This design was run with modified .lib files in place of the original ASAP7 PDK's. Gate delays, capacitances and power were changed (see the excerpt below), so these are not the results of the original ASAP7. The PDK's .lef, .gds and wire RC files are unchanged.

<file path="src/rtl/wait_arb_pkg.sv">
// rtl/wait_arb_pkg.sv - shared types and constants for the wait arbiter
//
// Contents:
//   wait_arb_state_t        arbiter FSM state encoding
//   WAIT_ARB_MAX_CLIENTS    largest supported client count
//   WAIT_ARB_DEFAULT_WIDTH  default delay value width
package wait_arb_pkg;

    localparam int WAIT_ARB_MAX_CLIENTS   = 16;
    localparam int WAIT_ARB_DEFAULT_WIDTH = 32;

    typedef enum logic [1:0] {
        IDLE  = 2'd0,
        ISSUE = 2'd1,
        WAIT  = 2'd2,
        DONE  = 2'd3
    } wait_arb_state_t;

endpackage

</file>
<file path="src/rtl/wait_arb_pick.sv">
// rtl/wait_arb_pick.sv - combinational winner selection for the wait arbiter
//
// Macro WAIT_ARB_FIXED_PRIO_EN: when defined, the lowest-index valid client
// wins and last_grant is ignored; otherwise round-robin starting one past
// last_grant.
//
// Ports:
//   req_valid   in   per-client request vector
//   last_grant  in   index of the most recent grant (round-robin origin)
//   any         out  at least one request is valid
//   winner      out  index of the selected client (0 when none valid)
module wait_arb_pick
    import wait_arb_pkg::*;
#(
    parameter int N_CLIENTS = 4,
    parameter int IDX_W     = $clog2(N_CLIENTS)
) (
    input  logic [N_CLIENTS-1:0] req_valid,
    input  logic [IDX_W-1:0]     last_grant,
    output logic                 any,
    output logic [IDX_W-1:0]     winner
);

    assign any = |req_valid;

`ifdef WAIT_ARB_FIXED_PRIO_EN

    logic unused_last_grant;
    assign unused_last_grant = ^last_grant;

    // Scan from the top down so the lowest valid index is the last write.
    always_comb begin
        winner = '0;
        for (int i = N_CLIENTS - 1; i >= 0; i--) begin
            if (req_valid[i]) begin
                winner = IDX_W'(i);
            end
        end
    end

`else

    logic             found;
    logic [IDX_W-1:0] idx;

    // Visit clients in the order last_grant+1, last_grant+2, ... wrapping
    // modulo N_CLIENTS; last_grant itself is visited last.
    always_comb begin
        winner = '0;
        found  = 1'b0;
        idx    = '0;
        for (int k = 1; k <= N_CLIENTS; k++) begin
            idx = IDX_W'((int'(last_grant) + k) % N_CLIENTS);
            if (!found && req_valid[idx]) begin
                found  = 1'b1;
                winner = idx;
            end
        end
    end

`endif

endmodule

</file>
<file path="src/rtl/wait_arbiter.sv">
// rtl/wait_arbiter.sv - shares one wait_cycles engine among N client threads
//
// Macro WAIT_ARB_FIXED_PRIO_EN: selects fixed-priority arbitration instead of
// round-robin (see wait_arb_pick); FSM and timing are the same in both modes.
//
// Ports:
//   clk        in   clock
//   rst        in   synchronous active-high reset
//   req_valid  in   [N_CLIENTS]        per-client request, held until req_ready
//   req_0      in   [N_CLIENTS*WIDTH]  per-client delay, slice i = [i*WIDTH +: WIDTH]
//   req_ready  out  [N_CLIENTS]        one-cycle completion pulse to the owner
//   out_valid  out                     one-cycle request pulse to the wait unit
//   out_0      out  [WIDTH]            delay of the granted request
//   out_ready  in                      completion pulse from the wait unit
module wait_arbiter
    import wait_arb_pkg::*;
#(
    parameter int N_CLIENTS = 4,
    parameter int WIDTH     = WAIT_ARB_DEFAULT_WIDTH
) (
    input  logic                       clk,
    input  logic                       rst,
    input  logic [N_CLIENTS-1:0]       req_valid,
    input  logic [N_CLIENTS*WIDTH-1:0] req_0,
    output logic [N_CLIENTS-1:0]       req_ready,
    output logic                       out_valid,
    output logic [WIDTH-1:0]           out_0,
    input  logic                       out_ready
);

    localparam int IDX_W = $clog2(N_CLIENTS);

    wait_arb_state_t        state_q;
    logic [IDX_W-1:0]       grant_q;
    logic [WIDTH-1:0]       out_0_q;
    logic                   out_valid_q;
    logic [N_CLIENTS-1:0]   req_ready_q;

    logic                   pick_any;
    logic [IDX_W-1:0]       pick_winner;
    logic [IDX_W-1:0]       pick_last;

`ifdef WAIT_ARB_FIXED_PRIO_EN
    assign pick_last = '0;
`else
    // Reset origin is the top index so client 0 is searched first.
    localparam logic [IDX_W-1:0] LAST_GRANT_RESET = IDX_W'(N_CLIENTS - 1);

    logic [IDX_W-1:0]       last_grant_q;
    assign pick_last = last_grant_q;
`endif

    wait_arb_pick #(
        .N_CLIENTS (N_CLIENTS),
        .IDX_W     (IDX_W)
    ) u_pick (
        .req_valid  (req_valid),
        .last_grant (pick_last),
        .any        (pick_any),
        .winner     (pick_winner)
    );

    // req_valid is only looked at in IDLE and out_ready only in WAIT, so a
    // client dropping its request mid-flight or a stray completion cannot
    // disturb the request in progress.
    always_ff @(posedge clk) begin
        if (rst) begin
            state_q      <= IDLE;
            grant_q      <= '0;
            out_0_q      <= '0;
            out_valid_q  <= 1'b0;
            req_ready_q  <= '0;
`ifndef WAIT_ARB_FIXED_PRIO_EN
            last_grant_q <= LAST_GRANT_RESET;
`endif
        end else begin
            case (state_q)
                IDLE: begin
                    if (pick_any) begin
                        grant_q      <= pick_winner;
                        out_0_q      <= req_0[pick_winner*WIDTH +: WIDTH];
                        out_valid_q  <= 1'b1;
`ifndef WAIT_ARB_FIXED_PRIO_EN
                        last_grant_q <= pick_winner;
`endif
                        state_q      <= ISSUE;
                    end
                end
                ISSUE: begin
                    out_valid_q <= 1'b0;
                    state_q     <= WAIT;
                end
                WAIT: begin
                    if (out_ready) begin
                        req_ready_q[grant_q] <= 1'b1;
                        state_q              <= DONE;
                    end
                end
                DONE: begin
                    // Extra cycle lets the owner drop req_valid before the
                    // next IDLE so it is not granted a second time.
                    req_ready_q <= '0;
                    state_q     <= IDLE;
                end
                default: begin
                    state_q <= IDLE;
                end
            endcase
        end
    end

    assign req_ready = req_ready_q;
    assign out_valid = out_valid_q;
    assign out_0     = out_0_q;

endmodule

</file>
<file path="config.mk">
export PLATFORM = asap7
export DESIGN_NAME = wait_arbiter
export DESIGN_NICKNAME = d
export VERILOG_FILES = /design/src/rtl/wait_arb_pkg.sv /design/src/rtl/wait_arb_pick.sv /design/src/rtl/wait_arbiter.sv
export SDC_FILE = /design/constraint.sdc
export NUM_CORES = 1
export LEC_CHECK = 0
export ABC_CLOCK_PERIOD_IN_PS = 520
export BUFFER_PORTS_ARGS = -buffer_cell BUFx2_ASAP7_75t_R
export CELL_PAD_IN_SITES_DETAIL_PLACEMENT = 1
export CELL_PAD_IN_SITES_GLOBAL_PLACEMENT = 1
export CORE_MARGIN = 1.2
export CORE_UTILIZATION = 38
export CORNER = TC
export CTS_CLUSTER_SIZE = 28
export DETAILED_ROUTE_END_ITERATION = 10
export GPL_ROUTABILITY_DRIVEN = 0
export PLACE_DENSITY = 0.93
export RECOVER_POWER = 100
export SLEW_MARGIN = 5
export SYNTH_ARGS = -nofsm -noshare
export SYNTH_HDL_FRONTEND = slang
export SYNTH_SLANG_ARGS = --single-unit
export TC_NLDM_LIB_FILES = /design/modified/asap7sc7p5t_AO_RVT_TT_nldm_211120.lib /design/modified/asap7sc7p5t_INVBUF_RVT_TT_nldm_220122.lib /design/modified/asap7sc7p5t_OA_RVT_TT_nldm_211120.lib /design/modified/asap7sc7p5t_SIMPLE_RVT_TT_nldm_211120.lib /design/modified/asap7sc7p5t_SEQ_RVT_TT_nldm_220123.lib
</file>
<file path="constraint.sdc">
# times in ps, capacitances in fF
create_clock -name clk -period 520 [get_ports clk]
set_input_delay 0 -clock clk [delete_from_list [all_inputs] [get_ports clk]]
set_output_delay 0 -clock clk [all_outputs]
set_load 1 [all_outputs]
</file>
<file path="asap7_excerpts/config.mk">
# Some lines of asap7/config.mk
# A value set with ?= is a default, which the design's own settings replace.
export DONT_USE_CELLS          = *x1p*_ASAP7* *xp*_ASAP7*
export DONT_USE_CELLS          += SDF* ICG*
export IO_PLACER_H             ?= M4
export IO_PLACER_V             ?= M5
export MIN_ROUTING_LAYER       ?= M2
export MIN_CLK_ROUTING_LAYER   ?= M4
export MAX_ROUTING_LAYER       ?= M7
</file>
<file path="asap7_excerpts/tech.lef">
# Some lines of asap7/lef/asap7_tech_1x_201209.lef
LAYER M2
  TYPE ROUTING ;
  DIRECTION HORIZONTAL ;
  WIDTH 0.018 ;
  PITCH 0.045 0.036 ;
END M2
LAYER M3
  TYPE ROUTING ;
  DIRECTION VERTICAL ;
  PITCH 0.036 ;
  WIDTH 0.018 ;
END M3
LAYER M4
  TYPE ROUTING ;
  DIRECTION HORIZONTAL ;
  PITCH 0.048 ;
  WIDTH 0.024 ;
END M4
LAYER M5
  TYPE ROUTING ;
  DIRECTION VERTICAL ;
  PITCH 0.048 ;
  WIDTH 0.024 ;
END M5
LAYER M6
  TYPE ROUTING ;
  DIRECTION HORIZONTAL ;
  PITCH 0.064 ;
  WIDTH 0.032 ;
END M6
LAYER M7
  TYPE ROUTING ;
  DIRECTION VERTICAL ;
  PITCH 0.064 ;
  WIDTH 0.032 ;
  TYPE ROUTING ;
  DIRECTION VERTICAL ;
END M7
# Some lines of asap7/lef/asap7sc7p5t_28_R_1x_220121a.lef
SITE asap7sc7p5t
  CLASS CORE ;
  SIZE 0.054 BY 0.270 ;
END asap7sc7p5t
</file>
<file path="asap7_excerpts/setRC.tcl">
# Some lines of asap7/setRC.tcl
# kohm/um and fF/um, for estimates until the routed wires are extracted.
set_layer_rc -layer M2 -resistance 4.62311E-02 -capacitance 1.84542E-01
set_layer_rc -layer M3 -resistance 3.63251E-02 -capacitance 1.53955E-01
set_layer_rc -layer M4 -resistance 2.03083E-02 -capacitance 1.89434E-01
set_layer_rc -layer M5 -resistance 1.93005E-02 -capacitance 1.71593E-01
set_layer_rc -layer M6 -resistance 1.18619E-02 -capacitance 1.76146E-01
set_layer_rc -layer M7 -resistance 1.25311E-02 -capacitance 1.47030E-01
set_wire_rc -signal -resistance 3.23151E-02 -capacitance 1.73323E-01
set_wire_rc -clock -resistance 5.13971E-02 -capacitance 1.44549E-01
</file>
<file path="asap7_excerpts/modified/cells.lib">
/* modified .lib: these are not the original PDK's values */
/* Excerpt of the modified library that the flow read. It holds, for a selection of cell families,
   the type with the most total area after synthesis of run 1. Some cells of the worst setup path
   after layout of run 1 are included. Delay tables are given for some arcs of that path, cut to the
   rows and columns near its slews and loads. Of an arc's conditions, only those that set its delay
   on the path are kept. The other tables are samples, cut to their first index points. Units and
   nominal conditions, the same in each file, are given once. Everything else is left out. */
/* /design/modified/asap7sc7p5t_AO_RVT_TT_nldm_211120.lib (modified) */
library (asap7sc7p5t_AO_RVT_TT_nldm_211120) {
  delay_model : table_lookup;
  capacitive_load_unit (1,ff);
  leakage_power_unit : "1pW";
  time_unit : "1ps";
  voltage_unit : "1V";
  nom_voltage : 0.7;
  lu_table_template (delay_template_7x7_x1) {
    variable_1 : input_net_transition;
    variable_2 : total_output_net_capacitance;
  }
  power_lut_template (power_template_7x7_x1) {
    variable_1 : input_transition_time;
    variable_2 : total_output_net_capacitance;
  }
  cell (AO221x1_ASAP7_75t_R) {
    area : 0.1458;
    leakage_power () {
      value : 80.0883;
    }
    pin (Y) {
      direction : output;
      function : "(A1 * A2) + (B1 * B2) + (C)";
      timing () {
        related_pin : "A2";
        timing_sense : positive_unate;
        timing_type : combinational;
        when : "(A1 * !B1 * !B2 * !C)";
        cell_rise (delay_template_7x7_x1) {
          index_1 ("160, 320");
          index_2 ("0.72, 1.44");
          values ( \
            "34.2559, 36.8896", \
            "43.9903, 46.8523" \
          );
        }
      }
      internal_power () {
        related_pin : "C";
        when : "(!A1 * !A2 * !B1 * !B2)";
        rise_power (power_template_7x7_x1) {
          index_1 ("5, 10");
          index_2 ("0.72, 1.44");
          values ( \
            "0.0802098, 0.0834349", \
            "0.0782826, 0.0813694" \
          );
        }
      }
    }
    pin (A1) {
      direction : input;
      capacitance : 0.396404;
    }
    pin (A2) {
      direction : input;
      capacitance : 0.367589;
    }
    pin (B1) {
      direction : input;
      capacitance : 0.434982;
    }
    pin (B2) {
      direction : input;
      capacitance : 0.407361;
    }
    pin (C) {
      direction : input;
      capacitance : 0.404593;
    }
  }
  cell (AOI221x1_ASAP7_75t_R) {
    area : 0.20412;
    pin (Y) {
      direction : output;
      function : "(!A1 * !B1 * !C) + (!A1 * !B2 * !C) + (!A2 * !B1 * !C) + (!A2 * !B2 * !C)";
      timing () {
        related_pin : "B2";
        timing_sense : negative_unate;
        timing_type : combinational;
        when : "(A1 * !A2 * B1 * !C)";
        cell_fall (delay_template_7x7_x1) {
          index_1 ("40, 80");
          index_2 ("0.72, 1.44");
          values ( \
            "13.3005, 16.5122", \
            "17.0959, 20.9405" \
          );
        }
      }
    }
    pin (A1) {
      direction : input;
      capacitance : 0.741113;
    }
    pin (A2) {
      direction : input;
      capacitance : 0.701788;
    }
    pin (B1) {
      direction : input;
      capacitance : 0.740846;
    }
    pin (B2) {
      direction : input;
      capacitance : 0.706528;
    }
    pin (C) {
      direction : input;
      capacitance : 0.730173;
    }
  }
}
/* /design/modified/asap7sc7p5t_INVBUF_RVT_TT_nldm_220122.lib (modified) */
library (asap7sc7p5t_INVBUF_RVT_TT_nldm_211120) {
  lu_table_template (delay_template_7x7_x1) {
    variable_1 : input_net_transition;
    variable_2 : total_output_net_capacitance;
  }
  cell (BUFx2_ASAP7_75t_R) {
    area : 0.0729;
    leakage_power () {
      value : 110.505;
    }
    pin (Y) {
      direction : output;
      function : "A";
      timing () {
        related_pin : "A";
        timing_sense : positive_unate;
        timing_type : combinational;
        cell_rise (delay_template_7x7_x1) {
          index_1 ("5, 10, 20");
          index_2 ("1.44, 2.88, 5.76");
          values ( \
            "17.8247, 21.3145, 27.6032", \
            "19.6957, 23.1122, 29.5161", \
            "23.096, 26.5356, 32.7965" \
          );
        }
        cell_fall (delay_template_7x7_x1) {
          index_1 ("10, 20, 40");
          index_2 ("23.04, 46.08");
          values ( \
            "59.3178, 98.3076", \
            "63.0827, 102.146", \
            "69.8877, 108.854" \
          );
        }
      }
    }
    pin (A) {
      direction : input;
      capacitance : 0.480851;
    }
  }
  cell (INVx1_ASAP7_75t_R) {
    area : 0.04374;
    leakage_power () {
      value : 20.9751;
    }
    pin (Y) {
      direction : output;
      function : "!A";
      timing () {
        related_pin : "A";
        timing_sense : negative_unate;
        timing_type : combinational;
        cell_rise (delay_template_7x7_x1) {
          index_1 ("5, 10, 20");
          index_2 ("0.72, 1.44");
          values ( \
            "5.24943, 7.47935", \
            "6.61151, 8.82808", \
            "8.81083, 11.6041" \
          );
        }
      }
    }
    pin (A) {
      direction : input;
      capacitance : 0.576533;
    }
  }
}
/* /design/modified/asap7sc7p5t_OA_RVT_TT_nldm_211120.lib (modified) */
library (asap7sc7p5t_OA_RVT_TT_nldm_211120) {
  lu_table_template (delay_template_7x7_x1) {
    variable_1 : input_net_transition;
    variable_2 : total_output_net_capacitance;
  }
  power_lut_template (power_template_7x7_x1) {
    variable_1 : input_transition_time;
    variable_2 : total_output_net_capacitance;
  }
  cell (OA211x2_ASAP7_75t_R) {
    area : 0.11664;
    leakage_power () {
      value : 110.912;
    }
    pin (Y) {
      direction : output;
      function : "(A1 * B * C) + (A2 * B * C)";
      internal_power () {
        related_pin : "C";
        when : "(!A1 * A2 * B)";
        rise_power (power_template_7x7_x1) {
          index_1 ("5, 10");
          index_2 ("1.44, 2.88");
          values ( \
            "0.171504, 0.177137", \
            "0.169708, 0.175468" \
          );
        }
      }
    }
    pin (A1) {
      direction : input;
      capacitance : 0.53202;
    }
    pin (A2) {
      direction : input;
      capacitance : 0.56343;
    }
    pin (B) {
      direction : input;
      capacitance : 0.429255;
    }
    pin (C) {
      direction : input;
      capacitance : 0.440855;
    }
  }
  cell (OAI21x1_ASAP7_75t_R) {
    area : 0.11664;
    pin (Y) {
      direction : output;
      function : "(!A1 * !A2) + (!B)";
      timing () {
        related_pin : "A1";
        timing_sense : negative_unate;
        timing_type : combinational;
        cell_rise (delay_template_7x7_x1) {
          index_1 ("80, 160");
          index_2 ("11.52, 23.04, 46.08");
          values ( \
            "45.6866, 71.957, 124.329", \
            "60.4396, 88.2168, 140.825" \
          );
        }
      }
    }
    pin (A1) {
      direction : input;
      capacitance : 1.21252;
    }
    pin (A2) {
      direction : input;
      capacitance : 1.03822;
    }
    pin (B) {
      direction : input;
      capacitance : 1.36325;
    }
  }
}
/* /design/modified/asap7sc7p5t_SIMPLE_RVT_TT_nldm_211120.lib (modified) */
library (asap7sc7p5t_SIMPLE_RVT_TT_nldm_211120) {
  lu_table_template (delay_template_7x7_x1) {
    variable_1 : input_net_transition;
    variable_2 : total_output_net_capacitance;
  }
  cell (AND2x2_ASAP7_75t_R) {
    area : 0.08748;
    leakage_power () {
      value : 98.8588;
    }
    pin (Y) {
      direction : output;
      function : "(A * B)";
    }
    pin (A) {
      direction : input;
      capacitance : 0.372161;
    }
    pin (B) {
      direction : input;
      capacitance : 0.405268;
    }
  }
  cell (AND3x2_ASAP7_75t_R) {
    area : 0.10206;
    pin (Y) {
      direction : output;
      function : "(A * B * C)";
      timing () {
        related_pin : "C";
        timing_sense : positive_unate;
        timing_type : combinational;
        cell_rise (delay_template_7x7_x1) {
          index_1 ("5, 10, 20");
          index_2 ("1.44, 2.88");
          values ( \
            "23.063, 26.4733", \
            "23.8705, 27.2972", \
            "25.2948, 28.7147" \
          );
        }
      }
    }
    pin (A) {
      direction : input;
      capacitance : 0.454653;
    }
    pin (B) {
      direction : input;
      capacitance : 0.42412;
    }
    pin (C) {
      direction : input;
      capacitance : 0.449768;
    }
  }
  cell (NAND2x1_ASAP7_75t_R) {
    area : 0.08748;
    leakage_power () {
      value : 61.1278;
    }
    pin (Y) {
      direction : output;
      function : "(!A) + (!B)";
      timing () {
        related_pin : "A";
        timing_sense : negative_unate;
        timing_type : combinational;
        cell_rise (delay_template_7x7_x1) {
          index_1 ("5, 10, 20");
          index_2 ("0.72, 1.44");
          values ( \
            "6.22626, 8.00478", \
            "7.2555, 9.0924", \
            "9.45042, 11.2527" \
          );
        }
      }
    }
    pin (A) {
      direction : input;
      capacitance : 0.980281;
    }
    pin (B) {
      direction : input;
      capacitance : 0.980428;
    }
  }
  cell (NOR2x1_ASAP7_75t_R) {
    area : 0.08748;
    leakage_power () {
      value : 60.7265;
    }
    pin (Y) {
      direction : output;
      function : "(!A * !B)";
      timing () {
        related_pin : "A";
        timing_sense : negative_unate;
        timing_type : combinational;
        cell_rise (delay_template_7x7_x1) {
          index_1 ("5, 10");
          index_2 ("0.72, 1.44");
          values ( \
            "8.26157, 10.759", \
            "9.60001, 12.1172" \
          );
        }
      }
    }
    pin (A) {
      direction : input;
      capacitance : 1.1015;
    }
    pin (B) {
      direction : input;
      capacitance : 1.1189;
    }
  }
  cell (OR3x1_ASAP7_75t_R) {
    area : 0.08748;
    leakage_power () {
      value : 68.1627;
    }
    pin (Y) {
      direction : output;
      function : "(A) + (B) + (C)";
      timing () {
        related_pin : "A";
        timing_sense : positive_unate;
        timing_type : combinational;
        cell_rise (delay_template_7x7_x1) {
          index_1 ("5, 10");
          index_2 ("0.72, 1.44, 2.88");
          values ( \
            "14.103, 17.3469, 23.5115", \
            "15.8792, 19.117, 25.2914" \
          );
        }
      }
    }
    pin (A) {
      direction : input;
      capacitance : 0.490952;
    }
    pin (B) {
      direction : input;
      capacitance : 0.459041;
    }
    pin (C) {
      direction : input;
      capacitance : 0.459279;
    }
  }
  cell (XOR2x2_ASAP7_75t_R) {
    area : 0.16038;
    leakage_power () {
      value : 193.829;
    }
    pin (Y) {
      direction : output;
      function : "(A * !B) + (!A * B)";
      timing () {
        related_pin : "A";
        timing_sense : positive_unate;
        timing_type : combinational;
        when : "!B";
        cell_rise (delay_template_7x7_x1) {
          index_1 ("5, 10, 20");
          index_2 ("1.44, 2.88");
          values ( \
            "15.2302, 17.8132", \
            "16.0278, 18.609", \
            "17.5067, 20.0758" \
          );
        }
      }
    }
    pin (A) {
      direction : input;
      capacitance : 0.681419;
    }
    pin (B) {
      direction : input;
      capacitance : 0.719303;
    }
  }
}
/* /design/modified/asap7sc7p5t_SEQ_RVT_TT_nldm_220123.lib (modified) */
library (asap7sc7p5t_SEQ_RVT_TT_nldm_220123) {
  lu_table_template (delay_template_7x7) {
    variable_1 : input_net_transition;
    variable_2 : total_output_net_capacitance;
  }
  power_lut_template (passive_power_template_7x1) {
    variable_1 : input_transition_time;
  }
  cell (DFFHQNx1_ASAP7_75t_R) {
    area : 0.2916;
    leakage_power () {
      value : 137.842;
    }
    pin (QN) {
      direction : output;
      function : "IQN";
      timing () {
        related_pin : "CLK";
        timing_sense : non_unate;
        timing_type : rising_edge;
        cell_rise (delay_template_7x7) {
          index_1 ("20, 40");
          index_2 ("2.88, 5.76");
          values ( \
            "59.5117, 71.754", \
            "64.4877, 76.7261" \
          );
        }
      }
    }
    pin (CLK) {
      direction : input;
      capacitance : 0.455747;
      internal_power () {
        when : "(!D * !QN)";
        fall_power (passive_power_template_7x1) {
          index_1 ("5, 10");
          values ( \
            "0.332825, 0.330835" \
          );
        }
      }
    }
    pin (D) {
      direction : input;
      capacitance : 0.536469;
    }
    ff (IQN,IQNN) {
      clocked_on : "CLK";
      next_state : "!D";
    }
  }
}
</file>
(results with the modified .lib)
Word level (Yosys, flattened, before mapping)
Index checks and enable logic that the tools add are counted.

Output and inout bits: 37. Register bits after elaboration: 43. Word-level logic and storage cells: 62. Bits of input ports: 135.

$lt $le $gt $ge: 6. Bitwise logic cells: 1. Muxes and demuxes: 24. Reduce and logical (&&, ||, !) cells: 15. Shift-type cells: 1. Add/sub/neg operators: 4. Equality and inequality tests: 5.

Operator list (number): $shiftx A128 B8 Y32 (1); $lt A2 B3 Y1 const B (5); $mux W2 (6); $mux W1 (9); $bmux W1 S2 (4); $pmux W2 S4 (1); $pmux W4 S2 (1); $reduce_and A2 Y1 (4); $add A2 B1 Y2 const B (2); $add A2 B2 Y2 const B (2); $eq A2 B2 Y1 const B (2); $logic_and A1 B1 Y1 (4); $mux W4 (1); $ne A2 B2 Y1 const B (2); $or A4 B4 Y4 (1); $reduce_bool A2 Y1 (2); $reduce_or A4 Y1 (1); $logic_not A1 Y1 (3); $demux W1 S2 (1); $eq A2 B1 Y1 const B (1); $ge A2 B1 Y1 const B (1); $logic_not A2 Y1 (1); $pmux W1 S2 (1).

Logic depth before layout (Yosys ltp)
Gate-level depths: netlist of run 1.

Depth in word-level cells: 14. Depth in mapped cells: 9. Gate-level depth less buffers: 5.

Cells and area by module
A second synthesis of run 1 with hierarchy kept.

Cells, all modules: 423. Area total of the unflattened synthesis: 44.571 µm².

By module, submodules not included: wait_arbiter (cells each 407, times used 1, sequential area each 12.539 µm², area each 43.259 µm²); wait_arb_pick (cells each 16, times used 1, sequential area each 0.000 µm², area each 1.312 µm²).

Worst setup path before layout of run 1
OpenSTA, ideal clock, no wires.

Path type: reg-to-reg. From: register last_grant_q[0]. To: register out_0_q[20], in the netlist out_0[20]. Setup time: 16.1 ps. Cell stages (with the launch flop): 9. Buffers on the path: 3. Data required time: 503.9 ps. Clock period less this slack: 223.3 ps. Path slack: 296.7 ps. Arrival time: 207.2 ps. Path through: DFFHQNx1 > NAND2x1 > OA211x2 > BUFx3 > OAI21x1 > BUFx3 > BUFx2 > AO211x2 > AND3x2.

Word-level cells in the longest chain between the ends: 14. Elaborated cells between the ends (all ways): 26. Those cells by class: add/sub (4); shift (1); mux (15); reduce/logical (6).

Ends and longest elaborated chain: start: declaration (line wait_arbiter.sv:49) `logic [IDX_W-1:0] last_grant_q;`; start signal: assignment (line wait_arbiter.sv:84) `last_grant_q <= pick_winner;`; $add A2 B1 Y2 (line wait_arb_pick.sv:53) `idx = IDX_W'((int'(last_grant) + k) % N_CLIENTS);`; $bmux W1 S2 (line wait_arb_pick.sv:54) `if (!found && req_valid[idx]) begin`; $mux W1 (not written as such) (line wait_arb_pick.sv:54); $mux W1 (line wait_arb_pick.sv:54); $logic_not A1 Y1 (line wait_arb_pick.sv:54); $logic_and A1 B1 Y1 (line wait_arb_pick.sv:54); $mux W1 (line wait_arb_pick.sv:54); $logic_not A1 Y1 (line wait_arb_pick.sv:54); $logic_and A1 B1 Y1 (line wait_arb_pick.sv:54); $mux W1 (line wait_arb_pick.sv:54); $logic_not A1 Y1 (line wait_arb_pick.sv:54); $logic_and A1 B1 Y1 (line wait_arb_pick.sv:54); $mux W2 * (line wait_arb_pick.sv:54); $shiftx A128 B8 Y32 * (line wait_arbiter.sv:81) `out_0_q <= req_0[pick_winner*WIDTH +: WIDTH];`; end signal: assignment (line wait_arbiter.sv:81); end: declaration (line wait_arbiter.sv:35) `logic [WIDTH-1:0] out_0_q;`.

Mark *: on every way between the ends. The rest lies on a longest branch, timed or not. The select of a mux whose other input is x is not followed. A chain may end at the register's enable or synchronous reset.

Final worst setup path of run 1
Same ends and word-level chain as after synthesis.

Use of the excerpt's cells after synthesis of run 1
Instances and area: DFFHQNx1 (number 43, area 12.539 µm²); OA211x2 (number 53, area 6.182 µm²); AO221x1 (number 32, area 4.666 µm²); AND2x2 (number 34, area 2.974 µm²); BUFx2 (number 31, area 2.260 µm²); INVx1 (number 47, area 2.056 µm²); AND3x2 (number 10, area 1.021 µm²); OR3x1 (number 5, area 0.437 µm²); OAI21x1 (number 3, area 0.350 µm²); NOR2x1 (number 3, area 0.262 µm²); AOI221x1 (number 1, area 0.204 µm²); NAND2x1 (number 2, area 0.175 µm²); XOR2x2 (number 1, area 0.160 µm²); types not in the excerpt (13) (number 97, area 11.664 µm²); all cells (number 362, area 44.950 µm²).

Slew, load and delay along the final worst setup path of run 1
Loads are pin plus wire capacitance. Wire resistance can move a delay away from a plain table lookup.

Path type: reg-to-reg. Launch clock arrival: 58.1 ps.

Arc by arc: DFFHQNx1 (timing arc CLK->QN, edge in and out rise->rise, input wire delay 0.0 ps, input slew 25.4 ps, output load 4.07 fF, arc delay 65.6 ps); AOI221x1 (timing arc B2->Y, edge in and out rise->fall, input wire delay 0.7 ps, input slew 44.9 ps, output load 0.68 fF, arc delay 13.6 ps); BUFx2 (timing arc A->Y, edge in and out fall->fall, input wire delay 0.1 ps, input slew 15.8 ps, output load 25.85 fF, arc delay 62.5 ps); OAI21x1 (timing arc A1->Y, edge in and out fall->rise, input wire delay 2.6 ps, input slew 104.9 ps, output load 42.38 fF, arc delay 115.9 ps); AO221x1 (timing arc A2->Y, edge in and out rise->rise, input wire delay 5.5 ps, input slew 235.0 ps, output load 0.98 fF, arc delay 39.8 ps); BUFx2 (timing arc A->Y, edge in and out rise->rise, input wire delay 0.1 ps, input slew 12.7 ps, output load 0.64 fF, arc delay 18.7 ps); AND3x2 (timing arc C->Y, edge in and out rise->rise, input wire delay 0.1 ps, input slew 7.6 ps, output load 0.54 fF, arc delay 21.3 ps); BUFx2 (timing arc A->Y, edge in and out rise->rise, input wire delay 0.0 ps, input slew 8.5 ps, output load 1.09 fF, arc delay 18.3 ps).

Arrival time: 423.1 ps. Data required time: 568.7 ps. Path slack: 145.6 ps.

(results with the modified .lib)
==> results of run 1 <==
[metal layers]
metal,vias up,part of all wire,GRT usage,routed length (um)
M7,-,0,0,0
M5,0,0.050,0.0402,97
M2,2741,0.31,0.203,605
M1,1953,-,-,-
M4,91,0.13,0.0599,261
M3,459,0.51,0.237,990
M6,0,0,0,0
[cell usage after synthesis]
master,n,share of area
AO221x1,32,0.10
AND3x1,6,0.012
BUFx3,7,0.014
OA222x2,1,0.0039
NAND2x1,2,0.0039
NAND2x2,1,0.0032
AND3x2,10,0.023
INVx1,47,0.046
AO211x2,14,0.073
AO21x1,22,0.043
OA21x2,34,0.077
BUFx12f,1,0.0058
AOI221x1,1,0.0045
XOR2x2,1,0.0036
OR2x2,3,0.0058
OR3x1,5,0.0097
OR4x1,1,0.0023
AOI21x1,4,0.010
AND2x2,34,0.066
OA211x2,53,0.14
BUFx2,31,0.050
NOR2x1,3,0.0058
OAI21x1,3,0.0078
DFFHQNx1,43,0.28
BUFx6f,2,0.0065
NAND3x1,1,0.0036
[per-stage QoR]
stage                     power (mW)  instance area [um^2]
after floorplan                0.251                  45.0
after global placement         0.285                  56.5
after detailed placement       0.289                  56.5
after CTS                      0.358                  65.9
after global routing           0.397                  70.0
final                          0.382                  70.0
[power by group through the flow]
stage	clock (mW)	combinational, mW	sequential (mW)
floorplan	0	0.160	0.0906
global placement	0	0.192	0.0931
detailed placement	0	0.195	0.0938
CTS	0.0456	0.221	0.0913
global route	0.0478	0.256	0.0934
finish	0.0451	0.245	0.0920
[layout make-up]
class	count	area, um^2	area share
multi-input combinational	231	26.9	0.384
sequential	43	12.5	0.179
clock buffer	6	0.583	0.00833
timing repair buffer	350	25.5	0.365
tap	78	2.27	0.0325
clock inverter	2	0.146	0.00208
inverter	47	2.06	0.0294
[sequential cells by signal, indices dropped and copies added (netlist names)]
register	count
out_0	32
req_ready	4
grant_q	2
last_grant_q	2
state_q	2
out_valid	1
[cell usage in the layout (no fill, tap or decap)]
cell type / Yosys / final
BUFx2: 31 / 350
OA211x2: 53 / 53
INVx1: 47 / 47
DFFHQNx1: 43 / 43
AND2x2: 34 / 34
OA21x2: 34 / 34
AO221x1: 32 / 32
AO21x1: 22 / 22
AO211x2: 14 / 14
AND3x2: 10 / 10
AND3x1: 6 / 6
OR3x1: 5 / 5
BUFx4: 0 / 5
AOI21x1: 4 / 4
NOR2x1: 3 / 3
NAND2x1: 2 / 3
OAI21x1: 3 / 3
OR2x2: 3 / 3
OA222x2: 1 / 1
OR4x1: 1 / 1
AOI221x1: 1 / 1
NAND3x1: 1 / 1
XOR2x2: 1 / 1
INVx2: 0 / 1
INVx4: 0 / 1
BUFx3: 7 / 1
[cells by family after synthesis]
family / after synthesis
xor gates and xnor gates: 1
AOI/OAI and AO/OA: 164
and+or+nand+nor: 66
buffers and inverters: 88
DFF: 43
[worst paths after layout]
kind | to | cells after the start | start
hold reg to reg | req_ready[0] | 1 | req_ready[0]
setup / recovery | out_0[20] | 7 | last_grant_q[0]
hold / removal | out_0[3] | 5 | req_0[3]
setup reg to reg | out_0[20] | 7 | last_grant_q[0]
[worst register-to-register path, stage by stage (launching register included)]
cell and delay (ps):
DFFHQNx1 66, AOI221x1 14, BUFx2 63, OAI21x1 119, AO221x1 45, BUFx2 19
AND3x2 21, BUFx2 18
==> reports/results.ini, run 1 <==
[setup_path]
slowest_stage=OAI21x1
path_class=flop to flop
critical-path-top-delay-family=compound AO/OA/AOI/OAI gates
crit_required_ps=569
crit_chain=AOI221x1 -> BUFx2 -> OAI21x1 -> AO221x1 -> BUFx2 -> AND3x2 -> BUFx2
cpPeakStageDelay_ps=116
path_buf_inv=3
worstPathArrival_ps=423
cp-end-kind=flop
cp-start-kind=flop
crit_fanout=65
crit_top_cell=BUFx2
rrSetupSlack_ps=146

[grt]
grt_pass1_wl_um=2520
grt.total_usage=0.111
grt_max_degree=66
grt_pass1_vias=4925
grt-ovfl-total=0

[cts]
cts-resized-gates=0
cts_buffer_depth=2
ctsHoldBuffers=118
htree_levels=2
cts_sinks=43
cts_root_buf=BUFx4
clk_latency_ps=59
cts_setup_buffers=0
cts_tree=done
path_clk_slew_ps=25
cts_buffers=5

[logic_synthesis]
yosys.area_share.adder=0
ys_types=26
netlist_instances=362
synth-simple-area-share=0.135
synthesis.nets=497
synthXorXnorAreaFrac=0.00357
synth_compound_area_frac=0.461
netlist_area_um2=45.0
avgSynthCellArea_um2=0.124
ys_ff_latch=43
seq_area_frac_synth=0.279
synth_comb_area_leader=compound AO/OA/AOI/OAI gates
yosysWarnings=1

[drt]
wl_um=1960
viasPerCell=6.93
antenna_left=0
drc=0
dr.pass1.iters=4
dr_total_vias=5244
avgRoutedWirePerCell_um=2.58
drt_iter0_markers=96

[floorplan]
die_y_um=13.3
rows=39
io_pins=172
die_x_um=13.3
core_area_um2=114
die_area_um2=176
start_util=0.395

[power]
power.switching_mw=0.173
powerDensity_nw_per_um2=5450
combPwrFrac=0.641
p_leak_nw=42.8
switching_share=0.453
clockPowerShare=0.118
p_seq_frac=0.241
p_int_mw=0.209
ir_drop_mv=2.72

[final_layout]
diodes=0
fin_cells=757
fill_cells=1004
layout-drive-gt1-share=0.748
areaGrowthSynthToFinish_pct=55.7
layout.nets=813
postLayoutCoreUtil=0.616

[sta]
finalCriticalPeriod_ps=374
drv_slew=0
holdWs_ps=1.77
rsz0062_at_grt=false
fmax_mhz=2670
hold_viol_final=0
tightest_slew_ps=237
setup_viol=0
setup_tns_ps=0
post-route-period-util=0.720
fin_skew_ps=2.92
postLayoutSetupSlackWorst_ps=146
max_slew_margin=0.261

[job]
maxCapViolCount=0

[outcome]
outcome=completed

[worst_hold_path]
hp-class=input port to flop

[place]
numPortBuffers=171
place_hpwl_um=1020
dp_worst_setup_slack_ps=205
place_inst=573

(Power assumes the default switching activity.)
==> inputs of run 2 (changes only) <==
--- a/config.mk
+++ b/config.mk
@@ -5,17 +5,17 @@
 export SDC_FILE = /design/constraint.sdc
 export NUM_CORES = 1
 export LEC_CHECK = 0
-export ABC_CLOCK_PERIOD_IN_PS = 520
+export ABC_CLOCK_PERIOD_IN_PS = 380
 export BUFFER_PORTS_ARGS = -buffer_cell BUFx2_ASAP7_75t_R
 export CELL_PAD_IN_SITES_DETAIL_PLACEMENT = 1
 export CELL_PAD_IN_SITES_GLOBAL_PLACEMENT = 1
 export CORE_MARGIN = 1.2
-export CORE_UTILIZATION = 38
+export CORE_UTILIZATION = 36
 export CORNER = TC
 export CTS_CLUSTER_SIZE = 28
 export DETAILED_ROUTE_END_ITERATION = 10
 export GPL_ROUTABILITY_DRIVEN = 0
-export PLACE_DENSITY = 0.93
+export PLACE_DENSITY = 0.89
 export RECOVER_POWER = 100
 export SLEW_MARGIN = 5
 export SYNTH_ARGS = -nofsm -noshare
==> constraint.sdc (replaced) <==
# times in ps, capacitances in fF
create_clock -name clk -period 380 [get_ports clk]
set_input_delay 0 -clock clk [delete_from_list [all_inputs] [get_ports clk]]
set_output_delay 0 -clock clk [all_outputs]
set_load 1 [all_outputs]
(results with the modified .lib)
==> reports/results.ini, run 2 (synthesis gave the netlist of run 1 again) <==
[drt]
m4WireLength_um=208  ; -20%
dr_total_vias=5130  ; -2.2%
antenna_left=0  ; unchanged
wl_um=1780  ; -8.8%
dr.pass1.iters=4  ; unchanged
wl_m2_um=552  ; -8.8%
drc=0  ; unchanged
avgRoutedWirePerCell_um=2.36  ; -8.6%
viasPerCell=6.79  ; -1.9%
wl_m3_um=917  ; -7.4%
drt_iter0_markers=105  ; +9.4%

[floorplan]
die_x_um=13.6  ; +2.2%
core_area_um2=120  ; +5.6%
die_area_um2=184  ; +4.5%
rows=40  ; +2.6%
die_y_um=13.6  ; +2.2%
start_util=0.374  ; -0.0211
io_pins=172  ; unchanged

[sta]
max_slew_margin=0.290  ; +0.0291
fmax_mhz=2970  ; +11%
finalCriticalPeriod_ps=337  ; -37.3 ps
postLayoutSetupSlackWorst_ps=42.8  ; -103 ps
fin_skew_ps=2.87  ; -0.0450 ps
tightest_slew_ps=227  ; -9.31 ps
rsz0062_at_grt=false
drv_slew=0  ; unchanged
setup_viol=0  ; unchanged
post-route-period-util=0.887  ; +0.167
hold_viol_final=0  ; unchanged
setup_tns_ps=0  ; unchanged

[cts]
htree_levels=2  ; unchanged
clk_latency_ps=58  ; about the same
path_clk_slew_ps=27  ; about the same
cts_root_buf=BUFx4
cts_tree=done
cts_buffers=5  ; unchanged
cts_sinks=43  ; unchanged
cts_buffer_depth=2  ; unchanged

[worst_hold_path]
hp-class=input port to flop
hold_path.startpoint=req_0[9]
min_to=out_0[9]
whs_path_depth=5  ; unchanged

[power]
ir_drop_mv=3.92  ; +44%
powerDensity_nw_per_um2=7340  ; +35%
power_mw=0.513  ; +34%
p_leak_nw=42.5  ; -0.56%

[setup_path]
crit_top_cell=BUFx2
critical-path-top-delay-family=compound AO/OA/AOI/OAI gates
crit_fanout=35  ; -46%
crit_chain=AOI221x1 -> OAI21x1 -> BUFx2 -> AO221x1 -> BUFx2 -> AND3x1 -> BUFx2
path_class=flop to flop
path_buf_inv=3  ; unchanged
worstPathArrival_ps=385  ; -38 ps
cp-start-kind=flop
cpPeakStageDelay_ps=72  ; -44 ps
r2r_start=last_grant_q[0]
cp-end-kind=flop
worstReg2RegEnd=out_0[24]
reg2reg_depth=7  ; unchanged
crit_required_ps=428  ; -140 ps
slowest_stage=BUFx2
rrSetupSlack_ps=43  ; -103 ps

[grt]
grt_pass1_wl_um=2510  ; -0.52%
grt-ovfl-total=0  ; unchanged
grt.total_usage=0.108  ; -0.00350
grt_max_degree=65  ; -1.5%
grt_pass1_vias=4994  ; +1.4%

[job]
maxCapViolCount=0  ; unchanged

[final_layout]
layout-drive-gt1-share=0.748  ; about the same
largest_reg_flops=32  ; unchanged
areaGrowthSynthToFinish_pct=55.4
diodes=0  ; unchanged
final_cell_mix=344 x BUFx2, 53 x OA211x2, 47 x INVx1
final_common_cell=BUFx2
layout.nets=809  ; -0.49%
postLayoutCoreUtil=0.582  ; -0.0340

[place]
dp_worst_setup_slack_ps=92.1  ; -113 ps
place_hpwl_um=1030  ; +0.83%
numPortBuffers=171  ; unchanged

[outcome]
outcome=completed

[run 2: cell types whose count changed in the layout (fill, tap and decap cells not counted)]
cell / before / now
BUFx2: 350 / 344
NAND2x1: 3 / 2
INVx4: 1 / 0
INVx3: 0 / 1
BUFx3: 1 / 2
NAND2x2: 0 / 1
BUFx4f: 0 / 1
[run 2: worst max-delay path by stage]
stage	startpoint	endpoint	slack [ps]	depth (start not counted)
floorplan	last_grant_q[0]	out_0[20]	157	8
global placement	last_grant_q[0]	grant_q[0]	99	5
detailed placement	last_grant_q[0]	grant_q[0]	92	5
CTS	last_grant_q[0]	out_0[24]	67	7
global route	last_grant_q[0]	out_0[24]	32	7
finish	last_grant_q[0]	out_0[24]	43	7
[run 2: repair_timing]
item	CTS	global route
hold buffers	118	52
hold endpoints to repair	39	32
resized for setup	0	0
setup buffers	0	0
[run 2: worst min-delay path: cells and delay by family]
family / cells / cell delay [ps]
simple gates: 2 / 28
buf+inv: 2 / 33
compound gates: 1 / 14
[run 2: per-layer routing]
layer,up-vias,share of wire,track usage
M3,369,0.51,0.231
M2,2714,0.31,0.197
M5,0,0.058,0.0414
M1,1945,-,-
M4,102,0.12,0.0544
M6,0,0,0
M7,-,0,0
[run 2: layout make-up]
type	count	area (um^2)
repair buffers	346	25.3
multi-input cells	231	26.9
flip-flops and latches	43	12.5
fillers	1005	50.3
clock buffers	6	0.627
clock inverters	2	0.131
inverters	47	2.06
well taps	80	2.33
[run 2: per-stage QoR]
step           cells  hold WS [ps]  cell area, um^2
3_5_place_dp     577          18.0             56.8
6_report         755         0.155             69.9
4_1_cts          703         -29.1             66.1
2_1_floorplan    362         -3.25             45.0
3_3_place_gp     577          17.7             56.8
5_1_grt          755        -0.706             69.9
[run 2: report_power, final]
part | internal, mW | switching (mW)
sequential | 0.111 | 0.0137
combinational | 0.156 | 0.170
clock | 0.0179 | 0.0444
total | 0.285 | 0.228
==> inputs of run 3 (changes only) <==
--- a/config.mk
+++ b/config.mk
@@ -10,12 +10,12 @@
 export CELL_PAD_IN_SITES_DETAIL_PLACEMENT = 1
 export CELL_PAD_IN_SITES_GLOBAL_PLACEMENT = 1
 export CORE_MARGIN = 1.2
-export CORE_UTILIZATION = 36
+export CORE_UTILIZATION = 25
 export CORNER = TC
 export CTS_CLUSTER_SIZE = 28
 export DETAILED_ROUTE_END_ITERATION = 10
 export GPL_ROUTABILITY_DRIVEN = 0
-export PLACE_DENSITY = 0.89
+export PLACE_DENSITY = 0.68
 export RECOVER_POWER = 100
 export SLEW_MARGIN = 5
 export SYNTH_ARGS = -nofsm -noshare
(results with the modified .lib)
==> reports/results.ini, run 3 (synthesis gave the netlist of run 1 again) <==
[worst_hold_path]
hold_path.startpoint=out_ready
hp-class=input port to flop

[sta]
fin_skew_ps=3.03  ; +0.158 ps
postLayoutSetupSlackWorst_ps=48.9  ; +6.04 ps
max_slew_margin=0.250  ; -0.0398
setup_viol=0  ; unchanged
tightest_slew_ps=240  ; +12.7 ps
post-route-period-util=0.871  ; -0.0159
fmax_mhz=3020  ; +1.8%
hold_viol_final=0  ; unchanged
setup_tns_ps=0  ; unchanged
holdWs_ps=4.37  ; +4.21 ps
rsz0062_at_grt=false
drv_slew=0  ; unchanged
finalCriticalPeriod_ps=331  ; -6.04 ps

[power]
p_leak_nw=43.5  ; +2.3%
powerDensity_nw_per_um2=7240  ; -1.3%
ir_drop_mv=2.06  ; -47%
power_mw=0.516  ; +0.63%

[setup_path]
cp-start-kind=flop
reg2reg_depth=7  ; unchanged
worstPathArrival_ps=381  ; -5 ps
rrSetupSlack_ps=49  ; +6 ps
critical_path.endpoint=out_0[21]
crit_required_ps=429  ; about the same
path_class=flop to flop
cp-end-kind=flop
r2r_start=last_grant_q[0]
crit_path_start=last_grant_q[0]
worstReg2RegEnd=out_0[21]
crit_fanout=18  ; -49%

[drt]
dr.pass1.iters=4  ; unchanged
drt_iter0_markers=134  ; +28%
viasPerCell=6.41  ; -5.7%
avgRoutedWirePerCell_um=2.15  ; -9.1%
dr_total_vias=5016  ; -2.2%
drc=0  ; unchanged
wl_um=1680  ; -5.7%
antenna_left=0  ; unchanged

[final_layout]
areaGrowthSynthToFinish_pct=58.4
final_cell_mix=353 x BUFx2, 53 x OA211x2, 47 x INVx1
largest_reg_flops=32  ; unchanged
layout-drive-gt1-share=0.750  ; +0.00222
layout.nets=820  ; +1.4%
final_common_cell=BUFx2
fin_area_um2=71.2  ; +1.9%
diodes=0  ; unchanged

[cts]
clk_latency_ps=60  ; about the same
path_clk_slew_ps=27  ; about the same
cts_setup_buffers=0  ; unchanged
cts_buffer_depth=2  ; unchanged
htree_levels=2  ; unchanged
cts-resized-gates=0  ; unchanged
cts_tree=done
cts_sinks=43  ; unchanged
cts_root_buf=BUFx4
ctsHoldBuffers=123  ; +4.2%
cts_buffers=5  ; unchanged

[grt]
grt_pass1_vias=4946  ; -0.96%
grt_max_degree=65  ; unchanged
grt_pass1_wl_um=2420  ; -3.4%
grt.total_usage=0.0768  ; -0.0307
grt-ovfl-total=0  ; unchanged

[floorplan]
die_y_um=15.8  ; +16%
start_util=0.255  ; -0.119
die_x_um=15.8  ; +16%
io_pins=172  ; unchanged
rows=49  ; +23%
core_area_um2=176  ; +47%
die_area_um2=250  ; +36%

[job]
maxCapViolCount=0  ; unchanged

[place]
dp_worst_setup_slack_ps=95.8  ; +3.74 ps
place_hpwl_um=1080  ; +4.7%
numPortBuffers=171  ; unchanged
dpl_cell_area_um2=57.4  ; +1.1%

[outcome]
outcome=completed

[run 3: cell count changes in the layout (fill, tap and decap cells not counted)]
cell | previous run | this run
NAND2x1 | 2 | 3
NAND2x2 | 1 | 0
BUFx6f | 0 | 2
INVx3 | 1 | 0
BUFx2 | 344 | 353
[run 3: through the flow]
stage,instances,utilization
floorplan,362,-
global placement,595,0.325
detailed placement,595,0.325
CTS,725,0.380
global route,783,0.404
finish,783,0.404
[run 3: cell type report]
cell class	instances	area, um^2
Multi-Input combinational cell	231	26.9
Sequential cell	43	12.5
Clock inverter	1	0.0583
Clock buffer	6	0.627
Timing Repair Buffer	357	26.2
Fill cell	1228	105
Inverter	47	2.06
Tap cell	98	2.86
[run 3: per-layer routing]
layer	global-route usage	part of all wire	wire, um	up-vias
M1	-	-	-	1966
M2	0.148	0.36	600	2606
M3	0.162	0.49	818	351
M4	0.0353	0.10	176	93
M5	0.0274	0.051	85	0
M6	0	0	0	0
M7	0	0	0	-
[run 3: worst min-delay path by stage]
stage	to	slack [ps]	cells after the start
2_1_floorplan	grant_q[1]	-3	1
3_3_place_gp	grant_q[1]	18	2
3_5_place_dp	grant_q[1]	18	2
4_1_cts	out_0[1]	-31	3
5_1_grt	out_0[29]	2	5
6_report	req_ready[1]	4	6
[run 3: worst max-delay path: stages (launching register included)]
cell and delay [ps]:
DFFHQNx1 64, AOI221x1 63, OAI21x1 51, BUFx2 56, AO221x1 24, BUFx2 17
AND3x2 22, BUFx2 18
[run 3: power by group]
| part | internal [mW] | switching (mW) | leakage, nW |
|---|---|---|---|
| combinational | 0.161 | 0.170 | 37.1 |
| clock | 0.0170 | 0.0434 | 0.615 |
| sequential | 0.111 | 0.0134 | 5.84 |
| total | 0.289 | 0.226 | 43.5 |
